===== src/rtl/addr_bus_responder_pkg.sv =====
// Shared definitions for the address-bus responder: bus widths matching the
// address register, wait-counter width and the responder state encoding.
package addr_bus_responder_pkg;

  localparam int ADDR_W = 16;
  localparam int DATA_W = 8;
  localparam int CNT_W  = 4;

  typedef enum logic [1:0] {
    ST_IDLE   = 2'd0,
    ST_WAIT   = 2'd1,
    ST_ACCESS = 2'd2,
    ST_DONE   = 2'd3
  } state_e;

endpackage


===== src/rtl/addr_bus_responder_wait_counter.sv =====
// Loadable 4-bit down-counter that times the responder's wait states.
// It saturates at zero, which is also what the zero flag reports.
module addr_bus_responder_wait_counter
  import addr_bus_responder_pkg::*;
(
  input  logic             clk,
  input  logic             reset,
  input  logic             load_i,
  input  logic [CNT_W-1:0] load_val_i,
  input  logic             dec_i,
  output logic [CNT_W-1:0] count_o,
  output logic             zero_o
);

  logic [CNT_W-1:0] cnt_q;
  logic [CNT_W-1:0] cnt_d;

  always_comb begin
    cnt_d = cnt_q;
    if (load_i) begin
      cnt_d = load_val_i;
    end else if (dec_i && (cnt_q != '0)) begin
      cnt_d = cnt_q - 1'b1;
    end
  end

  always_ff @(posedge clk) begin
    if (!reset) begin
      cnt_q <= '0;
    end else begin
      cnt_q <= cnt_d;
    end
  end

  assign count_o = cnt_q;
  assign zero_o  = (cnt_q == '0);

endmodule


===== src/rtl/addr_bus_responder.sv =====
// Memory-mapped byte responder: window decode, programmable wait states, one
// read/write per request. Define ADDR_RESP_BURST_EN to allow burst continuation.
//
// state  | meaning
// IDLE   | sampling requests; conflict pulses err
// WAIT   | burning WAIT_STATES cycles
// ACCESS | one RAM write, or RAM read into data_out
// DONE   | ready pulse (data_oe on reads); IDLE or next burst beat
module addr_bus_responder
  import addr_bus_responder_pkg::*;
#(
  parameter int                WIDTH       = ADDR_W,
  parameter int                DATA_WIDTH  = DATA_W,
  parameter logic [WIDTH-1:0]  BASE        = 16'h8000,
  parameter int                DEPTH       = 256,
  parameter int                WAIT_STATES = 2
) (
  input  logic                  clk,
  input  logic                  reset,
  input  logic [WIDTH-1:0]      addr_in,
  input  logic [DATA_WIDTH-1:0] data_in,
  input  logic                  rd_req,
  input  logic                  wr_req,
  input  logic                  burst,
  output logic [DATA_WIDTH-1:0] data_out,
  output logic                  data_oe,
  output logic                  ready,
  output logic                  err,
  output logic                  busy
);

  localparam int              OFFW  = $clog2(DEPTH);
  localparam logic [WIDTH:0]  LIMIT = (WIDTH+1)'({1'b0, BASE} + DEPTH);

  state_e                state_q;
  logic [OFFW-1:0]       off_q;
  logic [DATA_WIDTH-1:0] wdata_q;
  logic [DATA_WIDTH-1:0] data_out_q;
  logic                  is_wr_q;
  logic                  ready_q;
  logic                  err_q;
  logic                  oe_q;

  logic [DATA_WIDTH-1:0] mem [DEPTH];

  logic                  hit;
  logic                  one_req;
  logic                  both_req;
  logic [OFFW-1:0]       offset;
  logic                  cnt_load;
  logic [CNT_W-1:0]      cnt;
  logic                  cnt_zero;
  logic                  wait_last;
  logic                  burst_go;

  // Compare one bit wider so a window ending at the top of the address map still works.
  assign hit      = ({1'b0, addr_in} >= {1'b0, BASE}) && ({1'b0, addr_in} < LIMIT);
  assign offset   = OFFW'(addr_in - BASE);
  assign one_req  = rd_req ^ wr_req;
  assign both_req = rd_req & wr_req;
  assign cnt_load = (state_q == ST_IDLE) && hit && one_req;

  addr_bus_responder_wait_counter u_wait_counter (
    .clk        (clk),
    .reset      (reset),
    .load_i     (cnt_load),
    .load_val_i (CNT_W'(WAIT_STATES)),
    .dec_i      (state_q == ST_WAIT),
    .count_o    (cnt),
    .zero_o     (cnt_zero)
  );

  assign wait_last = cnt_zero || (cnt == CNT_W'(1));

`ifdef ADDR_RESP_BURST_EN
  assign burst_go = burst && (is_wr_q ? (wr_req && !rd_req) : (rd_req && !wr_req));
`else
  logic burst_unused;
  assign burst_unused = burst;
  assign burst_go     = 1'b0;
`endif

  always_ff @(posedge clk) begin
    if (!reset) begin
      state_q    <= ST_IDLE;
      off_q      <= '0;
      wdata_q    <= '0;
      is_wr_q    <= 1'b0;
      data_out_q <= '0;
      ready_q    <= 1'b0;
      err_q      <= 1'b0;
      oe_q       <= 1'b0;
    end else begin
      ready_q <= 1'b0;
      err_q   <= 1'b0;
      oe_q    <= 1'b0;
      case (state_q)
        ST_IDLE: begin
          if (hit && one_req) begin
            off_q   <= offset;
            wdata_q <= data_in;
            is_wr_q <= wr_req;
            state_q <= (WAIT_STATES == 0) ? ST_ACCESS : ST_WAIT;
          end else if (hit && both_req) begin
            err_q <= 1'b1;
          end
        end
        ST_WAIT: begin
          if (wait_last) begin
            state_q <= ST_ACCESS;
          end
        end
        ST_ACCESS: begin
          state_q <= ST_DONE;
          ready_q <= 1'b1;
          oe_q    <= !is_wr_q;
          if (!is_wr_q) begin
            data_out_q <= mem[off_q];
          end
        end
        ST_DONE: begin
          if (burst_go) begin
            off_q   <= off_q + 1'b1;
            state_q <= ST_ACCESS;
            if (is_wr_q) begin
              wdata_q <= data_in;
            end
          end else begin
            state_q <= ST_IDLE;
          end
        end
        default: state_q <= ST_IDLE;
      endcase
    end
  end

  // Array is deliberately outside reset; a reset during ACCESS must still suppress the write.
  always_ff @(posedge clk) begin
    if (reset && (state_q == ST_ACCESS) && is_wr_q) begin
      mem[off_q] <= wdata_q;
    end
  end

  assign data_out = data_out_q;
  assign data_oe  = oe_q;
  assign ready    = ready_q;
  assign err      = err_q;
  assign busy     = (state_q != ST_IDLE);

endmodule


===== config.mk =====
export PLATFORM = asap7
export DESIGN_NAME = addr_bus_responder
export DESIGN_NICKNAME = d
export VERILOG_FILES = /design/src/rtl/addr_bus_responder_pkg.sv /design/src/rtl/addr_bus_responder_wait_counter.sv /design/src/rtl/addr_bus_responder.sv
export SDC_FILE = /design/constraint.sdc
export NUM_CORES = 2
export LEC_CHECK = 0
export BUFFER_PORTS_ARGS = -buffer_cell BUFx2_ASAP7_75t_R
export CORE_UTILIZATION = 50
export CORNER = TC
export DETAILED_ROUTE_END_ITERATION = 10
export PLACE_DENSITY = 0.68
export SYNTH_ARGS = -nofsm -noshare
export SYNTH_HDL_FRONTEND = slang
export SYNTH_SLANG_ARGS = --single-unit
export TNS_END_PERCENT = 30

===== constraint.sdc =====
# times in ps, capacitances in fF
create_clock -name clk -period 395 [get_ports clk]
set_input_delay 59.25 -clock clk [delete_from_list [all_inputs] [get_ports clk]]
set_output_delay 59.25 -clock clk [all_outputs]
set_load 5 [all_outputs]

---- Yosys cells after proc, flatten, opt, wreduce, memory -nomap -nowiden ----
Memories as Yosys holds them, arrays and structs flattened. A register that Yosys moved wholly into a read port is not among the register bits.
Cells that the tools add are included.
storage, ports and cells
  memory bits (writable) .................. 2048
  bits in registers ....................... 26
  input bits .............................. 29
  output and inout port bits .............. 12
  memories kept ........................... 1
memory list
  memory  depth  width  rd ports  clocked after Yosys merged registers in  wr ports  RTL line                  text
  mem     256    8      1         1                                        1         addr_bus_responder.sv:44  logic [DATA_WIDTH-1:0] mem [DEPTH];
operators by class
  eq/ne operators ......................... 6
  reduce and logical (&&, ||, !) cells .... 22
  add/subtract/negate cells ............... 2
  bitwise gates (word level) .............. 5
  multiplexer cells ....................... 9
  $lt $le $gt $ge ......................... 2
operators by type and width
  kind                    number
  $ge A16 B16 Y1 const B  1
  $lt A16 B16 Y1 const B  1
  $logic_and A1 B1 Y1     8
  $mux W2                 4
  $pmux W2 S4             1
  $reduce_and A2 Y1       4
  $sub A8 B1 Y8 const B   1
  $eq A2 B2 Y1 const B    2
  $eq A4 B1 Y1 const B    1
  $logic_not A4 Y1        1
  $mux W1                 4
  $reduce_bool A2 Y1      2
  $reduce_bool A4 Y1      1
  $sub A4 B1 Y4 const B   1
  $not A1 Y1              3
  $reduce_or A3 Y1        1
  $eq A2 B1 Y1 const B    1
  $logic_not A1 Y1        2
  $logic_not A2 Y1        1
  $ne A2 B1 Y1 const B    1
  $ne A2 B2 Y1 const B    1
  $reduce_or A2 Y1        1
  $and A1 B1 Y1           1
  $logic_or A1 B1 Y1      1
  $xor A1 B1 Y1           1

---- Logic depth before layout (Yosys ltp) ----
  word-level depth ........................ 5
  depth in mapped cells ................... 11

---- Modules after synthesis ----
A second synthesis with hierarchy kept.
unflattened totals
  cell total of the unflattened synthesis .. 11293
  area, all modules ....................... 1459.779 um2
by module, submodules not included
  module                           area an instance (um2)  cells each  times used
  addr_bus_responder               1456.280                11265       1
  addr_bus_responder_wait_counter  3.499                   28          1

---- Least setup slack after synthesis ----
OpenSTA, ideal clock, no wires.
  path type ............................... register to register
  from .................................... register off_q[1]
  to ...................................... memory mem[40][0] (netlist name)
  clock period less this slack ............ 340.9 ps
  library setup time ...................... 21.6 ps
  slack ................................... 54.1 ps
  cell stages (with the launch flop) ...... 11
  data arrival time ....................... 319.3 ps
  buffers on the path ..................... 7
  path through ............................ DFFHQNx1 BUFx6f BUFx12f BUFx6f BUFx3 BUFx3 AND3x1 BUFx2 BUFx2 NAND2x1 AOI21x1
RTL lines
  what                      RTL line                   text
  start: declaration        addr_bus_responder.sv:36   logic [OFFW-1:0] off_q;
  start signal: assignment  addr_bus_responder.sv:100  off_q <= offset;
  start signal: assignment  addr_bus_responder.sv:123  off_q <= off_q + 1'b1;
  end: declaration          addr_bus_responder.sv:44
No word-level cell before the write port.

==> summary.md <==
| Metric | Value |
|---|---|
| I/O pin total | `41` |
| DP HPWL | `25.2 mm` |
| Gr usage total | `13.5%` |
| LEAKAGE | `1780 nW` |
| Chip Width | `56.0 um` |
| CP Class | `reg2reg` |
| Final WL | `36.8 mm` |
| Comb pwr share | `0.7%` |
| Adder-cell share of the synthesized area | `0%` |
| Sw frac | `19.4%` |
| Synth area leaders | `DFFHQNx1 42%, AOI21x1 16%, AND3x1 13%, OA211x2 8.0%, NAND2x1 7.7%` |
| RSZ-0062 raised after global routing | `true` |
| Post-detailed-route wirelength per cell | `3.12 um` |
| Register area | `607 sq um` |
| Synth unique cells | `33` |
| Max_cap viols | `0` |
| Synth warn | `1` |
| Routed wl M4 | `4.73 mm` |
| Starting Density | `50.3%` |
| Skew final | `17.0 ps` |
| Fillers | `13900` |
| Total negative setup slack | `-1628 ps` |
| Post-Layout Cell Count | `11800` |
| Clk buf depth | `3` |
| Hold wc startpoint | `data_in[2]` |
| Largest family of logic cells by synthesized area | `compound AO/OA/AOI/OAI gates` |
| Post-synthesis compound-gate area fraction | `28.2%` |
| Total die area | `3130 sq um` |
| Syn Inst Count | `11200` |
| Largest net degree at the start of global routing | `107` |
| Starting DRT DRC Count | `3216` |
| Worst-margin pin slew | `284 ps` |
| Layout area overhead | `7.57%` |
| Wire length on M2 | `13.1 mm` |
| CTS buffer count | `109` |
| Reg2Reg Setup Slack | `-38 ps` |
| Xor/xnor share of the synthesized area | `0.0220%` |
| Commonest non-fill, non-tap cells in the layout | `2089 x AND3x1, 2072 x DFFHQNx1, 2055 x AOI21x1` |
| RR Endpoint | `data_out[0]` |
| Routed Antenna Nets | `0` |
| Top Usage Layer GRT | `M2` |
| Minimum clock period | `433 ps` |
| Routing usage on M4 | `3.39%` |
| Worst-skew pair later-pin latency | `118 ps` |
| Hold Fails Final Rpt | `0` |
| Rel. slew slack | `11.4%` |
| CTS Sinks | `2082` |
| Dpl ws | `-15.4 ps` |
| Total grt overflow | `0` |
| Mapped Area | `1460 sq um` |
| Share of cells above drive strength 1 | `22.8%` |
| Placer Congestion | `0.599` |
| Port Buffers | `39` |
| Required @ worst endpoint | `489 ps` |
| Crit. End Element | `register` |
| Setup ws final | `-38.1 ps` |
| Reg2reg path depth | `10` |
| M2 Use GR | `32.3%` |
| Reg clk slew, reported paths | `19 ps` |
| Commonest non-fill, non-tap cell in the layout | `AND3x1` |
| Seq pwr share | `52.9%` |
| Row cnt | `199` |
| Fin. max-slew vios | `0` |
| Hold WS | `29.7 ps` |
| CTS tree | `built` |
| First-pass iteration count of the detailed router | `5` |
| Fraction of registers with async set/reset | `0%` |
| H-tree levels | `3` |
| Top FF cell, synth | `DFFHQNx1` |
| HP Class | `in2reg` |
| Worst EP arrival | `527 ps` |
| PwrDens | `7520 nW/um^2` |
| Vias per inst | `8.92` |
| Reg2Reg Launch Point | `off_q[1]` |
| #FFs+latches synth | `2082` |
| ANT cells | `0` |
| Vias in the first global route | `91400` |
| Critical Path Start Type | `register` |
| Failing checks | `setup timing` |
| Switch Pwr | `2.28 mW` |
| Status | `complete, but fails checks` |
| Fmax | `2.31 GHz` |
| Clk root buf | `BUFx16f` |
| Area of the multi-input gates | `723 sq um` |
| Synth area leader | `DFFHQNx1` |
| DR WL M3 | `18.3 mm` |
| Final net count | `11100` |
| Period utilization | `110%` |
| First-pass GRT wire length | `54.1 mm` |
| Clock share of power | `46.5%` |
| Cell internal pwr | `9.49 mW` |
| Remaining DRCs | `0` |
| Dpl cells | `11500` |
| VDD IR max | `7.51 mV` |
| Core Region | `2900 sq um` |
| Hold depth | `5` |
| Syn Area/Cell | `0.130 sq um` |
| Global-route track usage on M3 | `28.2%` |
| Seq/Total Area, Yosys | `41.7%` |
| Yosys top cell area share | `41.7%` |
| Syn Nets | `11300` |
| Die Span Y | `56.0 um` |
| Setup violators final | `193` |
| Routed vias | `105000` |
| Worst hold path endpoint | `wdata_q[2]` |
| CP Max Fanout | `63` |
| Post-synthesis simple-gate area fraction | `21.3%` |
[final cells by class]
class	count	share of cell area (%)
Clock buffer	177	3.67
Clock inverter	24	0.170
Inverter	999	2.80
Multi-Input combinational cell	7003	46.2
Sequential cell	2082	38.8
Tap cell	599	1.12
Timing Repair Buffer	922	7.29
[cell usage after synthesis, drive strengths merged (29+ instances only)]
master,number
AND2,33
BUF,1149
AND4,37
OR2,35
OAI21,29
OA211,995
AOI21,2055
NAND2,1285
INV,999
AO21,95
AND3,2098
DFFHQN,2082
OA33,237
[critical path, stage by stage (launching register included)]
cell	delay (ps)
DFFHQNx3	72
BUFx6f	26
BUFx12f	20
BUFx10	34
NAND2x1	35
OA211x2	33
OA33x2	29
AO21x1	27
AND4x1	42
AO22x1	27
OA21x2	22
[flip-flops by register name (all words and copies together) (netlist names)]
register	cells
data_oe	1
err	1
mem	2048
wdata_q	8
u_wait_counter.count_o	4
data_out	8
ready	1
state_q	2
is_wr_q	1
off_q	8
[through the flow]
stage	instance area, sq um	power (mW)	utilization [%]
finish	1570	11.8	54.1
global route	1570	11.9	54.1
CTS	1560	11.8	53.9
detailed placement	1480	6.51	51.1
global placement	1480	6.51	51.1
floorplan	1460	6.48	-
[metal layers]
metal,vias up,part of all wire [%]
M7,-,0.041
M6,4,0.019
M5,8,1.9
M4,507,13
M3,7262,50
M2,58700,36
M1,38900,-
[kinds of logic after synthesis]
kind of cell           after synthesis
buffers and inverters             2148
AND/OR/NAND/NOR                   3529
AO/OA/AOI/OAI                     3472
XOR/XNOR                             2
flip-flops                        2082
[power groups by stage]
stage,Sequential [mW],Clock [mW],Combinational [mW]
after floorplan,6.44,0,0.0463
after detailed placement,6.44,0,0.0688
after global placement,6.44,0,0.0687
after CTS,6.24,5.48,0.0788
final,6.23,5.47,0.0801
after global routing,6.21,5.65,0.0825
[repair_timing]
| item | CTS | global route |
|---|---|---|
| hold buffers | 65 | 0 |
| pin swaps | 23 | 20 |
| cloned | 27 | 5 |
| resized for setup | 183 | 86 |
| setup buffers | 29 | 6 |
| setup endpoints to repair | 158 | 318 |
| endpoints found under the hold margin | 24 | 0 |
[how the worst max path moves through the flow]
stage	startpoint	end	slack, ps	cells past startpoint
after floorplan	off_q[1]	mem[40][0]	54	10
after CTS	off_q[1]	data_out[4]	-17	11
after detailed placement	off_q[1]	data_out[7]	-15	10
final	off_q[1]	data_out[0]	-38	10
after global routing	off_q[1]	data_out[0]	-31	10
after global placement	off_q[1]	data_out[4]	-15	10
No activity file was read; power rests on OpenSTA's default activity.
